===== config.mk =====
export PLATFORM = asap7
export DESIGN_NAME = if_id_pipe_reg
export DESIGN_NICKNAME = d
export VERILOG_FILES = /design/src/rtl/if_id_pipe_reg.sv
export SDC_FILE = /design/constraint.sdc
export NUM_CORES = 1
export LEC_CHECK = 0
export ABC_AREA = 1
export BUFFER_PORTS_ARGS = -buffer_cell BUFx2_ASAP7_75t_R
export CAP_MARGIN = 20
export CORE_ASPECT_RATIO = 1.5
export CORE_MARGIN = 0.5
export CORE_UTILIZATION = 46
export CORNER = TC
export CTS_CLUSTER_DIAMETER = 50
export DETAILED_ROUTE_END_ITERATION = 12
export PLACE_DENSITY = 0.78
export SLEW_MARGIN = 20
export SYNTH_ARGS = -nofsm -noshare
export SYNTH_HDL_FRONTEND = slang
export SYNTH_SLANG_ARGS = --single-unit

===== constraint.sdc =====
# times in ps, capacitances in fF
create_clock -name clk -period 224 [get_ports clk]
set_input_delay 33.6 -clock clk [delete_from_list [all_inputs] [get_ports clk]]
set_output_delay 33.6 -clock clk [all_outputs]
set_load 1 [all_outputs]

===== src/rtl/if_id_pipe_reg.sv =====
// ---------------------------------------------------------------------------
// if_id_pipe_reg
//
// Purpose: IF/ID pipeline register between fetch and decode. This is a
// valid/ready stage with these features:
//   - back-pressure (stall) from decode
//   - synchronous flush that injects NOP_INST
//   - an optional skid entry
//   - a saturating stall-cycle counter
//
// Optional feature macro: IFID_SKID_EN
//   Defined  : a second (skid) entry S is compiled in. in_ready comes
//              straight from a flop, and two beats can be held.
//   Undefined: only the main entry M exists, and
//              in_ready = !out_valid || out_ready.
//
// Parameters:
//   PC_W     width of the PC+4 field
//   INST_W   width of the instruction field
//   NOP_INST instruction presented whenever out_valid is low
//   CNT_W    width of the stall counter
//
// Ports:
//   clk, rst               clock; synchronous active-high reset
//   flush                  squashes every held beat at the next edge
//   in_valid / in_ready    fetch-side handshake
//   in_pcadd4, in_inst     fetched beat
//   out_valid / out_ready  decode-side handshake (out_ready low = stall)
//   out_pcadd4, out_inst   registered beat (out_inst = NOP_INST when invalid)
//   stall_cnt              saturating count of out_valid && !out_ready cycles
// ---------------------------------------------------------------------------
module if_id_pipe_reg #(
  parameter int                PC_W     = 32,
  parameter int                INST_W   = 32,
  parameter logic [INST_W-1:0] NOP_INST = '0,
  parameter int                CNT_W    = 16
) (
  input  logic              clk,
  input  logic              rst,
  input  logic              flush,
  input  logic              in_valid,
  output logic              in_ready,
  input  logic [PC_W-1:0]   in_pcadd4,
  input  logic [INST_W-1:0] in_inst,
  output logic              out_valid,
  input  logic              out_ready,
  output logic [PC_W-1:0]   out_pcadd4,
  output logic [INST_W-1:0] out_inst,
  output logic [CNT_W-1:0]  stall_cnt
);

  // Main entry M, which drives the out_* ports
  logic              mValid_q, mValid_d;
  logic [PC_W-1:0]   mPc_q, mPc_d;
  logic [INST_W-1:0] mInst_q, mInst_d;
  logic [CNT_W-1:0]  cnt_q, cnt_d;

  logic accept;
  logic mLoad;
  logic stalled;

`ifdef IFID_SKID_EN
  // Skid entry S, plus a dedicated flop holding !S_valid for in_ready
  logic              sValid_q, sValid_d;
  logic [PC_W-1:0]   sPc_q, sPc_d;
  logic [INST_W-1:0] sInst_q, sInst_d;
  logic              inReady_q, inReady_d;

  assign in_ready = inReady_q;
`else
  assign in_ready = !mValid_q || out_ready;
`endif

  assign accept  = in_valid && in_ready;
  assign mLoad   = !mValid_q || out_ready;
  assign stalled = mValid_q && !out_ready;

  // Next-state logic for both entries and the stall counter
  always_comb begin
    mValid_d = mValid_q;
    mPc_d    = mPc_q;
    mInst_d  = mInst_q;
    cnt_d    = cnt_q;
`ifdef IFID_SKID_EN
    sValid_d = sValid_q;
    sPc_d    = sPc_q;
    sInst_d  = sInst_q;
`endif

    // The counter keeps counting through a flush; only reset clears it
    if (stalled && (cnt_q != {CNT_W{1'b1}})) begin
      cnt_d = cnt_q + {{(CNT_W-1){1'b0}}, 1'b1};
    end

    if (flush) begin
      // Squash everything, including a beat handshaken this cycle.
      // The PC still tracks fetch so that decode sees the newest PC+4.
      mValid_d = 1'b0;
      mInst_d  = NOP_INST;
      if (in_valid) begin
        mPc_d = in_pcadd4;
      end
`ifdef IFID_SKID_EN
      sValid_d = 1'b0;
`endif
    end else begin
`ifdef IFID_SKID_EN
      if (mLoad) begin
        if (sValid_q) begin
          // in_ready was low, so no new beat can be accepted here
          mValid_d = 1'b1;
          mPc_d    = sPc_q;
          mInst_d  = sInst_q;
          sValid_d = 1'b0;
        end else if (accept) begin
          mValid_d = 1'b1;
          mPc_d    = in_pcadd4;
          mInst_d  = in_inst;
        end else begin
          mValid_d = 1'b0;
          mInst_d  = NOP_INST;
        end
      end else if (accept) begin
        // M is stalled and S is free (accept implies S empty)
        sValid_d = 1'b1;
        sPc_d    = in_pcadd4;
        sInst_d  = in_inst;
      end
`else
      if (mLoad) begin
        if (accept) begin
          mValid_d = 1'b1;
          mPc_d    = in_pcadd4;
          mInst_d  = in_inst;
        end else begin
          mValid_d = 1'b0;
          mInst_d  = NOP_INST;
        end
      end
`endif
    end
  end

`ifdef IFID_SKID_EN
  assign inReady_d = !sValid_d;
`endif

  // State registers, with synchronous reset that has highest priority
  always_ff @(posedge clk) begin
    if (rst) begin
      mValid_q  <= 1'b0;
      mPc_q     <= '0;
      mInst_q   <= NOP_INST;
      cnt_q     <= '0;
`ifdef IFID_SKID_EN
      sValid_q  <= 1'b0;
      sPc_q     <= '0;
      sInst_q   <= NOP_INST;
      inReady_q <= 1'b1;
`endif
    end else begin
      mValid_q  <= mValid_d;
      mPc_q     <= mPc_d;
      mInst_q   <= mInst_d;
      cnt_q     <= cnt_d;
`ifdef IFID_SKID_EN
      sValid_q  <= sValid_d;
      sPc_q     <= sPc_d;
      sInst_q   <= sInst_d;
      inReady_q <= inReady_d;
`endif
    end
  end

  assign out_valid  = mValid_q;
  assign out_pcadd4 = mPc_q;
  assign out_inst   = mInst_q;
  assign stall_cnt  = cnt_q;

endmodule


After elaboration in Yosys (flattened, before gate mapping)
Index checks and enable logic that the tools add are counted.

cells by class
  add/sub/neg operators = 1
  equality and inequality tests = 2
  mux-type cells = 6
  reduce and logical (&&, ||, !) cells = 10

operators by type and width
  operator                 number
  $mux W32                 5
  $add A16 B1 Y16 const B  1
  $ne A16 B16 Y1 const B   1
  $reduce_bool A2 Y1       2
  $logic_and A1 B1 Y1      3
  $reduce_and A3 Y1        1
  $logic_not A1 Y1         2
  $ne A2 B1 Y1 const B     1
  $reduce_or A2 Y1         1
  $logic_or A1 B1 Y1       1
  $mux W1                  1

storage, ports and cells
  register bits after elaboration = 81
  output and inout port bits = 82
  logic and storage cells = 23

Depth between registers and ports, before layout
Gate-level depths: netlist (run 1).

  word-level depth = 6
  mapped depth = 8
  depth with buffers taken out = 7

Least setup slack after synthesis (run 1)
OpenSTA, ideal clock, no wires.

  kind = flip-flop to flip-flop
  start point = register cnt_q[5], in the netlist stall_cnt[5]
  end point = register cnt_q[14], in the netlist stall_cnt[14]
  setup time = 20.5 ps
  arrival = 238.1 ps
  required time = 203.5 ps
  slack = -34.5 ps
  stages on the path, launching flop included = 9
  buffers on the path = 1
  period minus slack after synthesis = 258.5 ps
  cell sequence = DFFHQNx1 NOR2x1 NAND2x1 NOR2x1 NAND2x1 BUFx6f NAND2x1 AND2x2 NOR2x2

between the ends
  longest elaborated chain between the ends = 2

RTL lines
  what                                                     RTL line  source
  from (decl)                                              56        logic [CNT_W-1:0] cnt_q, cnt_d;
  from (signal assigned)                                   165       cnt_q <= cnt_d;
  branches (longest 2 deep; another with $add A16 B1 Y16)  n/a

Parallel ways; which one is timed is not known.
A chain may end at the register's enable or synchronous reset.

Final worst setup path (run 1)
  start point = register cnt_q[7], in the netlist stall_cnt[7]
  end point = register cnt_q[13], in the netlist stall_cnt[13]

Same word-level chain as after synthesis.

==> impl.org, run 1 <==
** Worst setup path
- Startpoint kind of the worst setup timing path :: flip-flop
- Crit Reg-Reg Startpoint :: stall_cnt[7]
- Register-to-register setup slack :: -10 ps
- Data required time of the worst path :: 275 ps
- Maximum fanout along the worst path :: 7
- Class of the most critical setup path :: flip-flop to flip-flop
- Crit. End Element :: flip-flop
- Worst R2R End :: stall_cnt[13]
- Worst path arrival time :: approximately 280 ps
- Depth of the worst register-to-register path :: 7

** Die
- In this run the horizontal extent of the chip is between 9 and 10 um.
- Top-Level Pins :: ~150
- Vertical die dimension :: roughly 14 um
- For this configuration, the core starts out at a cell density of 0.4698.
- CORE AREA :: 112.0 um2
- Row count :: 48
- Die area :: around 140 um2

** Placed design
- The congestion estimate from routability-driven global placement came to 0.5468.
- Port buffering added 150 buffers.
- Detailed placement finished with a half-perimeter wire length of approximately 830 um.
- Counting tap cells, the placed design contains a total of 684 instances.

** Job
- The tool flagged a number of max-cap violations equal to 0.

** GRT
- Vias in the first global route :: around 4,400
- Entering global routing, the biggest net connects 37 pins.
- Leftover overflow at the end of global routing :: 0
- For this run, the total global-route usage over all layers was measured as 0.1066.
- Global-route wire length before repair :: about 1.9 mm

** Yosys
- Ys Warns :: 1
- Synthesis handed over a netlist of 419 instances.
- Sequential element share of the synthesized area :: 0.4490
- Syn avg cell area :: roughly 0.13 um2
- The number of nets handed over by synthesis was ~490.
- In this run, synthesis produced a sequential element count of 81.
- In this run the cell area of the synthesized design comes to about 53 um2.
- Number of distinct library cells after synthesis :: 19

** Routing
- Via count :: 4,421
- Remaining DRCs :: 0
- Dividing the detail-routed wire length by the instance count gives 1.565 um.
- Total detailed-routing wirelength :: ~1.2 mm
- Sum of M4 wire segment lengths after detailed routing :: ~110 um
- Length of routed wiring on M2 :: 399 um
- Post-detailed-route count of antenna-violating nets :: 0
- Detailed routing placed a total of about 620 um of wire on M3.
- Vias per inst :: 5.825
- DRT Pass-1 Iters :: 3
- The first routing iteration left between 70 and 80 violations.

** Power and ir drop
- The design draws roughly 0.00095 W.
- Worst supply voltage drop on vdd :: ~4800 uV
- P per Cell Area :: about 12,000 nW/um2
- Summed over all cells, the static leakage comes to 74.43 nW.

** Finish
- Area growth from synthesis to layout :: 45.40%
- Share of layout cells above drive strength 1 :: 0.5520
- The layout has 598 filler cells.
- The top cell types in the final layout, fill and taps aside, are BUFx2 (191), DFFHQNx1 (81), INVx1 (80), BUFx3 (53).
- The finished layout holds roughly 760 standard cells, fillers aside.
- Antenna diode count :: 0
- Final Core Density :: 0.6831
- After the last flow step, the layout net total stands at between 700 and 800.
- Leaving out fill and tap cells, the most frequent cell in the layout is BUFx2.

** Timing
- Final critical path time including I/O delays and setup :: 233.8 ps
- Highest clock rate :: about 4300 MHz
- Clock skew on the completed layout was measured at 3.520 ps.
- Setup slack on the critical path of the routed design comes to -9.820 ps.
- The number of max-slew violations in the final report came to 0.
- Setup repair after global routing could not meet its margin everywhere.
- Setup violations remaining at the end of the flow were counted as 7.
- Headroom to the max-slew limit :: 0.7713
- Worst slew pin tran :: around 73 ps
- In the finished design, the share of the clock period the worst path needs comes to 1.044.
- Final number of hold-violating endpoints :: 0

** Clock network
- Counting the buffers created by CTS gives 9.
- H-Tree Level Count :: 3
- Clock latency reported for the late side of the worst-skew pair :: roughly 63 ps
- No sink is reached through more buffers than the 2 on the longest clock path.
- TritonCTS built the clock tree.
- CTS Root Cell :: BUFx4
- Number of clock sinks seen by CTS :: just over 80
- Clock-pin slew was measured on the worst setup and hold paths at 26 ps.

** Outcome
- The flow ran to the end, but the final reports show violations.
- Failing checks :: setup timing

** Min path
- The worst hold path passes through 3 cells.
- Path type of the worst min-delay path :: input port to flip-flop
- The worst hold path begins at in_inst[19].
- Hold Path Sink :: out_inst[19]
## Yosys cell counts
cell type  number  area (um2)
NAND2x1        48       4.199
AOI211x1        1      0.1750
AO32x1         32       3.732
AND2x2         42       3.674
OA211x2        32       3.732
AND3x1          3      0.2624
NOR2x1         28       2.449
OR4x1           1      0.1021
AOI21x1        13       1.516
INVx1          87       3.805
NAND3x1         5      0.8019
AO21x1          5      0.4374
NOR2x2          5      0.7290
INVx2           1     0.05832
BUFx2          20       1.458
DFFHQNx1       81       23.62
BUFx6f          4      0.5832
INVx5           1      0.1021
OAI21x1        10       1.166
## per-stage QoR
| step | TNS, ps | setup WS (ps) | hold slack (ps) | area, um2 |
|---|---|---|---|---|
| after floorplan | -585.6 | -17.52 | 38.91 | 52.94 |
| after global placement | -28.58 | -13.07 | 62.43 | 68.64 |
| after detailed placement | -53.51 | -17.72 | 63.91 | 68.64 |
| after CTS | -49.83 | -9.102 | 1.313 | 74.15 |
| after global routing | -150.6 | -17.93 | -0.2232 | 76.49 |
| final | -27.64 | -9.820 | 2.844 | 76.49 |
## state kept, by name (all words and copies together), names as in the netlist
signal,cells
out_inst,32
out_pcadd4,32
out_valid,1
stall_cnt,16
## cell families after synthesis
family          after synthesis  synth area share
simple gates                132            0.2323
buf+inv                     113            0.1142
compound gates               93            0.2045
flops                        81            0.4490
## worst max path at each step
stage                 startpoint             to  slack [ps]  cells after the start
detailed placement  stall_cnt[2]  stall_cnt[13]         -18                      7
global route        stall_cnt[7]  stall_cnt[13]         -18                      7
CTS                 stall_cnt[6]  stall_cnt[13]          -9                      7
global placement    stall_cnt[2]  stall_cnt[13]         -13                      7
floorplan           stall_cnt[5]  stall_cnt[14]         -18                      8
finish              stall_cnt[7]  stall_cnt[13]         -10                      7
## what timing repair did
| action | CTS | global route |
|---|---|---|
| gates resized for setup | 5 | 21 |
| setup endpoints to repair | 16 | 63 |
| cloned | 1 | 1 |
| pin swaps | 9 | 22 |
| hold buffers | 34 | 8 |
| setup buffers | 5 | 12 |
| hold endpoints to repair | 35 | 8 |
## worst max-delay path, stage by stage (launching register included)
cell and delay [ps]:
DFFHQNx1 61, NOR2x1 20, NAND2x1 25, NOR2x2 23, NAND2x2 30, NAND2x1 23, AND2x2 27, NOR2x1 10
## routing by layer
layer  global-route usage  vias up
M7                      0        -
M3                 0.2299      276
M4                0.03409       81
M6                      0        0
M5                0.04344        2
M2                 0.2096     2236
M1                      -     1826
## area by class of cell
cell class                      count  area [um2]  share of cell area
Inverter                           89       4.112             0.05376
Timing Repair Buffer              253       20.00              0.2615
Clock inverter                      1      0.1021            0.001334
Clock buffer                       14       2.274             0.02974
Tap cell                           96       2.799             0.03660
Multi-Input combinational cell    225       23.58              0.3082
Sequential cell                    81       23.62              0.3088
## power breakdown
group,total [W],internal (W),switching (W)
logic,0.000136,0.0000771,0.0000589
registers,0.000455,0.000444,0.0000106
clock network,0.000355,0.000205,0.000150
Note: power is estimated with default switching activity, not from simulation.
==> inputs of run 2 (changes only) <==
Settings changed: ABC_AREA 1 to 0, GPL_TIMING_DRIVEN set to 0.
==> run 2 against run 1 <==
  * Flip-flop and latch count unchanged
  * Sequential power about the same
  * The run still ends with setup timing unresolved
  * Cell count decreased by 1.1%
  * Critical path depth decreased by 2
  * Worst setup slack got worse by 25 ps
  * Total power decreased by 2.0%
  * Hold slack improved by 12 ps
  * Critical endpoint is now stall_cnt[3]
  * Clock power decreased by 13%
==> impl.org, run 2 <==
** Yosys
- In the post-synthesis netlist, the biggest area contributors are DFFHQNx1 (46%), OA211x2 (7.5%), INVx1 (7.1%).
- The synthesized design contains roughly 80 register bits.
- Of the total synthesized cell area, the portion taken by full adders, half adders and majority gates is 0.
- Biggest area consumer among synthesized cells :: DFFHQNx1
- Sequential element share of the synthesized area :: 0.4580
- Fraction of registers with async set/reset :: 0
- Dividing the synthesized area by the synthesized cell count gives between 0.1 and 0.15 um2.
- Ys Warns :: 1
- Top FF cell, synth :: DFFHQNx1
- Synthesis produced a netlist with a net count of between 400 and 500.
- Dominant cell by count in the synthesized netlist :: INVx1
- Post-Syn Area :: slightly above 50 um2
- Top cell type's share of synthesized area :: 0.4580
- The number of different library cells used by synthesis comes to 29.
- List of most frequent post-synthesis cells :: INVx1 (84), DFFHQNx1 (81), AO21x1 (40)
- Share of the synthesized netlist area taken by xor and xnor gates :: 0
- Counting every instance in the synthesized netlist gives 416.
- Of the total synthesized cell area, the portion taken by AND, OR, NAND and NOR gates is 0.2409.
- Dominant combinational cell family by area after synthesis :: simple AND/OR/NAND/NOR gates
- Area fraction in compound gates after synthesis :: 0.1855

** Die
- In this run the standard cell core region covers 109.0 um2.
- Row count :: 47
- The initial utilization of the core area, before any placement, comes to 0.4733.
- Die span in x :: 9.645 um
- Top-Level Pins :: between 150 and 200
- Die area :: about 130 um2
- Vertical die dimension :: around 14 um

** Timing
- Ratio of final minimum period to clock period :: 1.157
- Setup slack on the critical path of the routed design comes to -35.11 ps.
- Highest clock rate :: approximately 3900 MHz
- RSZ-0062 raised after global routing :: yes
- Final number of hold-violating endpoints :: 0
- Clock Skew :: 5.320 ps
- Final setup violation count :: 53
- For the pin with the worst max-slew slack, the measured transition is between 50 and 60 ps.
- The routed design could run at a clock period as short as approximately 260 ps.
- The number of max-slew violations in the final report is 0.
- Across all hold checks on the routed design, the worst slack comes to 14.97 ps.
- Headroom to the max-slew limit :: 0.8272

** Finish
- Final cell count without fillers :: ~750
- In the final layout, the multi-input gates occupy approximately 22 um2.
- 0 antenna diodes ended up in the layout.
- The finished cells cover 76.91 um2.
- At the end of the flow, the number of nets in the layout was about 720.
- Most common cell after layout, fill and taps aside :: BUFx2
- Highest-count cells in the layout ignoring fill and taps :: BUFx2 (194), INVx1 (83), DFFHQNx1 (81), AO21x1 (40), AND3x1 (36)
- Share of layout cells above drive strength 1 :: 0.5403
- Footprint of the flip-flops and latches :: 23.62 um2
- Number of fill cells :: about 520
- Relative to the synthesized area, the layout overhead comes to 49.14%.

** Worst setup path
- STA classifies the critical path endpoint as a flip-flop.
- Crit Reg-Reg Startpoint :: stall_cnt[13]
- The signal on the critical path passes through OR5x2 -> OR4x2 -> BUFx6f -> NAND3x2 -> AND3x2.
- Of all nets on the critical path, the largest fanout is 5.
- Family with the most delay on the worst path :: simple AND/OR/NAND/NOR gates
- Worst path arrival time :: a little over 300 ps
- Following the worst setup path forward leads to its endpoint at stall_cnt[3].
- Critical Path Source :: stall_cnt[13]
- The critical path runs through a total of 5 cells.
- The critical path in this run is classified as flip-flop to flip-flop.
- Startpoint kind of the worst setup timing path :: flip-flop
- Data required time of the worst path :: 275 ps
- The number of cells on the worst reg-to-reg path is 5.
- Register-to-register setup slack :: -35 ps
- Buf/Inv on CP :: 1
- For this design, the slowest cell found on the critical path is DFFHQNx1.
- Worst R2R End :: stall_cnt[3]
- For this run, the slowest stage of the critical path takes 65 ps.

** GRT
- Vias in the first global route :: about 4,400
- Entering global routing, the biggest net connects 14 pins.
- The first global-routing pass estimated approximately 1.9 mm of wire.
- For this run, the total global-route usage over all layers was measured as 0.1086.
- For this run the aggregate overflow at the end of global routing stands at 0.

** Clock network
- CTS saw 81 sinks.
- No sink is reached through more buffers than the 2 on the longest clock path.
- At the later pin of the worst-skew pair, clock insertion delay measures roughly 64 ps.
- The H-tree generated during clock tree synthesis spans 3 levels.
- CTS tree :: done
- CTS Root Cell :: BUFx4
- Number of CTS-inserted buffers :: 9
- Clock input transition at the sequential cells of the worst setup and hold paths :: between 20 and 30 ps

** Routing
- Summing over every cut layer, the via total after detailed routing is 4,529.
- After detailed routing, the number of remaining DRC violations is 0.
- The first detailed-routing pass ran for 2 iterations.
- Total detailed-routing wirelength :: around 1.3 mm
- Vias per inst :: between 6 and 7
- Post-detailed-route count of antenna-violating nets :: 0
- Routed len/inst :: 1.691 um
- The detailed router finished its first iteration with 76 violations.

** Placed design
- At the placement stage, the worst setup path has a slack of -64.88 ps.
- Standard cell area after detailed placement :: 65.46 um2
- DP Wirelength :: between 800 and 900 um
- # placed instances :: approximately 660
- Number of buffers added on ports :: between 100 and 150
- Routability congestion estimate :: 0.5560

** Power and ir drop
- Lkg Pwr :: 77.58 nW
- IR analysis of the VDD net gives a maximum drop of ~6200 uV.
- For this design the ratio of total power to cell area is approximately 12,000 nW/um2.
- Total Power Consumption :: roughly 0.00093 W

** Min path
- Path type of the worst min-delay path :: input port to flip-flop

** Job
- Max-cap violation count :: 0

** Outcome
- Failing checks :: setup timing
- The run finished, with violations left.
## run 2: changes by cell type in the layout (fill, tap and decap cells not counted), moves of 5 or more
cell | previous run | this run
AND2x2 | 41 | 33
AND3x1 | 2 | 36
AO21x1 | 5 | 40
AO32x1 | 32 | 0
AOI21x1 | 13 | 4
BUFx12f | 0 | 13
BUFx3 | 53 | 32
BUFx6f | 9 | 14
NAND2x1 | 41 | 32
NAND3x1 | 5 | 0
NOR2x1 | 26 | 5
OAI21x1 | 10 | 3
OR3x1 | 0 | 5
## run 2: how the worst min path moves through the flow
| stage | start | endpoint | slack [ps] | cells past startpoint |
|---|---|---|---|---|
| floorplan | in_pcadd4[0] | out_pcadd4[0] | 53 | 1 |
| global placement | stall_cnt[15] | stall_cnt[15] | 56 | 1 |
| detailed placement | stall_cnt[15] | stall_cnt[15] | 58 | 1 |
| CTS | rst | stall_cnt[15] | 14 | 3 |
| global route | in_pcadd4[18] | out_pcadd4[18] | 12 | 3 |
| finish | in_pcadd4[6] | out_pcadd4[6] | 15 | 3 |
## run 2: power breakdown
part | internal [W] | leakage (nW) | switching [W]
clock | 0.000160 | 2.64 | 0.000149
combinational | 0.0000987 | 56.9 | 0.0000637
sequential | 0.000444 | 18.1 | 0.0000113
## run 2: per-layer routing
metal | track usage | routed length, um | part of all wire
M2 | 0.2161 | 421 | 0.33
M3 | 0.2395 | 673 | 0.53
M4 | 0.03458 | 128 | 0.10
M5 | 0.03327 | 46 | 0.036
M6 | 0 | 0 | 0
M7 | 0 | 0 | 0
## run 2: kinds of logic (layout without fill, tap and decap cells)
kind of cell           count (synthesis)  in the layout
AOI/OAI and AO/OA                     88             88
buffers and inverters                112            353
and+or+nand+nor                      135            135
DFF                                   81             81
## run 2: final cells by class
cell class                      count  area share
Inverter                           85     0.04891
Clock buffer                       14     0.02427
Buffer                             26     0.04455
Multi-Input combinational cell    223      0.2916
Tap cell                           94     0.03564
Clock inverter                      2    0.002275
Sequential cell                    81      0.3071
Timing Repair Buffer              226      0.2457
## run 2: through the flow
stage,TNS [ps],utilization
floorplan,-1087,-
global placement,-2409,0.6008
detailed placement,-2571,0.6008
CTS,-415.8,0.6714
global route,-1168,0.7059
finish,-619.0,0.7059
## run 2: worst reg2reg max path, stage by stage, from the launching register on
cell and delay (ps):
DFFHQNx1 65, OR5x2 58, OR4x2 53, BUFx6f 26, NAND3x2 14, AND3x2 30
## run 2: timing repair
action	in CTS	in global routing
hold endpoints to repair	32	0
setup buffers	24	13
gates resized for setup	25	47
hold buffers	32	0
cloned	2	8
pin swaps	15	32
setup endpoints to repair	76	78
==> inputs of run 3 (changes only) <==
Settings changed: CORE_MARGIN 0.5 to 1.2.
==> run 3 against run 2 <==
  * The flow still finishes with violations (setup timing)
  * Die area rose by 26%
  * Worst setup slack got worse by 2.0 ps
  * Flip-flop and latch count did not move
  * Clock skew fell by 0.22 ps
  * Utilization fell by 0.79 points
  * Critical path type unchanged
  * Critical endpoint is now stall_cnt[6]
  * Largest power group unchanged
==> impl.org, run 3 (synthesized netlist as in run 2, its figures left out) <==
** Power and ir drop
- P per Cell Area :: ~12,000 nW/um2
- Lkg Pwr :: around 77 nW
- Worst supply voltage drop on vdd :: a little over 5000 uV

** Timing
- For the final routed database, the setup TNS stands at -936.8 ps.
- For the pin with the worst max-slew slack, the measured transition is roughly 54 ps.
- In the finished design, the share of the clock period the worst path needs comes to 1.166.
- Measured against its own limit, the worst slew margin works out to 0.8302.
- Clock Skew :: 5.099 ps
- Setup violations remaining at the end of the flow were counted as 62.
- Final number of hold-violating endpoints :: 0
- In the post-route analysis, the smallest setup slack over all paths is -37.15 ps.
- Static timing analysis puts the maximum clock frequency at around 3800 MHz.
- Setup repair after global routing could not meet its margin everywhere.
- Max-slew violations :: 0
- Final critical path time including I/O delays and setup :: between 200 and 300 ps

** Routing
- Total detailed-routing wirelength :: between 1 and 1.5 mm
- Vias per inst :: just under 6
- In this run the remaining antenna-violating nets after routing total 0.
- Summing over every cut layer, the via total after detailed routing is 4,437.
- The first routing iteration left 69 violations.
- Remaining DRCs :: 0
- DRT Pass-1 Iters :: 4
- Routed len/inst :: around 1.8 um

** GRT
- Pin count of the biggest net entering global routing :: 14
- Global-route wire length before repair :: 2.111 mm
- The total overflow left after global routing is 0.
- For this run, global-route usage on M2 was measured as 0.1845.
- For this run, global-route usage on M4 was measured as 0.04355.
- The via count of the first global-routing pass came to between 4,000 and 5,000.
- Busiest layer in global routing :: M3
- M3 layer usage reported by global route :: 0.2064
- In the global route stage, overall resource usage came out at 0.09560.

** Clock network
- The H-tree was split into 3 levels.
- No sink is reached through more buffers than the 2 on the longest clock path.
- Number of clock sinks seen by CTS :: 81
- TritonCTS built the clock tree.
- Clock latency reported for the late side of the worst-skew pair :: between 60 and 70 ps
- The tree is rooted in a BUFx4.
- Number of CTS-inserted buffers :: 9
- Clock input transition at the sequential cells of the worst setup and hold paths :: around 27 ps

** Job
- Max-cap violation count :: 0

** Placed design
- Placement Setup Slack :: -65.75 ps
- DP Wirelength :: ~940 um
- During placement, the flow inserted port buffers numbering 149.
- After detailed placement, the design holds a cell count of 659.
- Routability congestion estimate :: approximately 0.53

** Worst setup path
- Startpoint kind of the worst setup timing path :: flip-flop
- In this run the worst path has a maximum fanout of 3.
- STA puts the critical path data required time at around 280 ps.
- Register-to-register setup slack :: -37 ps
- STA classifies the critical path endpoint as a flip-flop.
- The worst setup path is of the flip-flop to flip-flop kind.
- STA puts the critical path data arrival time at between 300 and 400 ps.

** Finish
- Area growth from synthesis to layout :: 47.47%
- # nets final :: around 700
- Share of layout cells above drive strength 1 :: 0.5406
- Final cell count without fillers :: about 750
- Highest-count cells in the layout ignoring fill and taps :: BUFx2 (193), INVx1 (81), DFFHQNx1 (81), AO21x1 (40), AND3x1 (36)
- The layout has 527 filler cells.
- The library cell used most frequently in the layout, excluding fill and tap cells, is BUFx2.
- Antenna diode count :: 0

** Min path
- The min-delay analysis places its worst path in the category input port to flip-flop.

** Outcome
- Failing checks :: setup timing
- The flow ran to the end, but the final reports show violations.

** Die
- Vertical die dimension :: approximately 15 um
- For this configuration, the core starts out at a cell density of 0.4733.
- Row count :: 47
- After floorplanning, the core was sized to cover approximately 110 um2.
- Measured along the x axis, the die boundary spans 11.05 um.
- The die covers around 170 um2.
- 151 I/O pins were placed.
-- run 3: changes by cell type in the layout (fill, tap and decap cells not counted), moves of 2 or more --
cell,previous run,this run
INVx3,2,5
NAND2x1,32,30
INVx1,83,81
BUFx3,32,28
BUFx6f,14,20
NOR2x2,4,2
NAND2x2,3,5
NOR2x1,5,7
BUFx12f,13,8
-- run 3: power by group --
group | switching (W) | total [W] | internal [W]
clock | 0.000147 | 0.000300 | 0.000153
sequential | 0.0000114 | 0.000456 | 0.000444
combinational | 0.0000625 | 0.000157 | 0.0000940
total | 0.000221 | 0.000913 | 0.000691
-- run 3: critical path: stages (launching register included) --
cell and delay, ps:
DFFHQNx1 61, OR5x2 61, OR4x2 54, BUFx6f 22, AO21x1 21, OA211x2 35
-- run 3: final cells by class --
type / instances / area [um2] / share of cell area
sequential: 81 / 23.62 / 0.3106
multi-input combinational: 223 / 22.42 / 0.2949
inverter: 85 / 3.835 / 0.05042
timing repair buffer: 223 / 18.47 / 0.2429
tap: 94 / 2.741 / 0.03604
clock inverter: 3 / 0.2187 / 0.002876
buffer: 25 / 2.989 / 0.03930
clock buffer: 13 / 1.750 / 0.02301
-- run 3: what timing repair did --
item / in CTS / in global routing
endpoints found under the setup margin: 76 / 81
endpoints found under the hold margin: 32 / 0
gates cloned: 6 / 1
hold buffers: 32 / 0
pin swaps: 12 / 23
resized for setup: 35 / 27
setup buffers: 26 / 11
-- run 3: final timing paths --
path                               startpoint  cells past startpoint             to
worst min-delay path                      rst                      3  stall_cnt[15]
worst min register to register  stall_cnt[15]                      1  stall_cnt[15]
worst max-delay path            stall_cnt[13]                      5   stall_cnt[6]
worst max register to register  stall_cnt[13]                      5   stall_cnt[6]
-- run 3: through the flow --
step	hold slack (ps)	util	cell area (um2)	power, W
2_1_floorplan	53.00	-	51.86	0.0005503
3_3_place_gp	56.23	0.6008	65.46	0.0005979
3_5_place_dp	56.89	0.6008	65.46	0.0005993
4_1_cts	14.11	0.6817	74.27	0.0009101
5_1_grt	12.16	0.6980	76.05	0.0009376
6_report	15.04	0.6980	76.05	0.0009126
-- run 3: metal layers --
metal,vias up,wire length [um]
M5,0,50
M2,2283,461
M1,1804,-
M7,-,0
M3,285,669
M4,65,157
M6,0,0
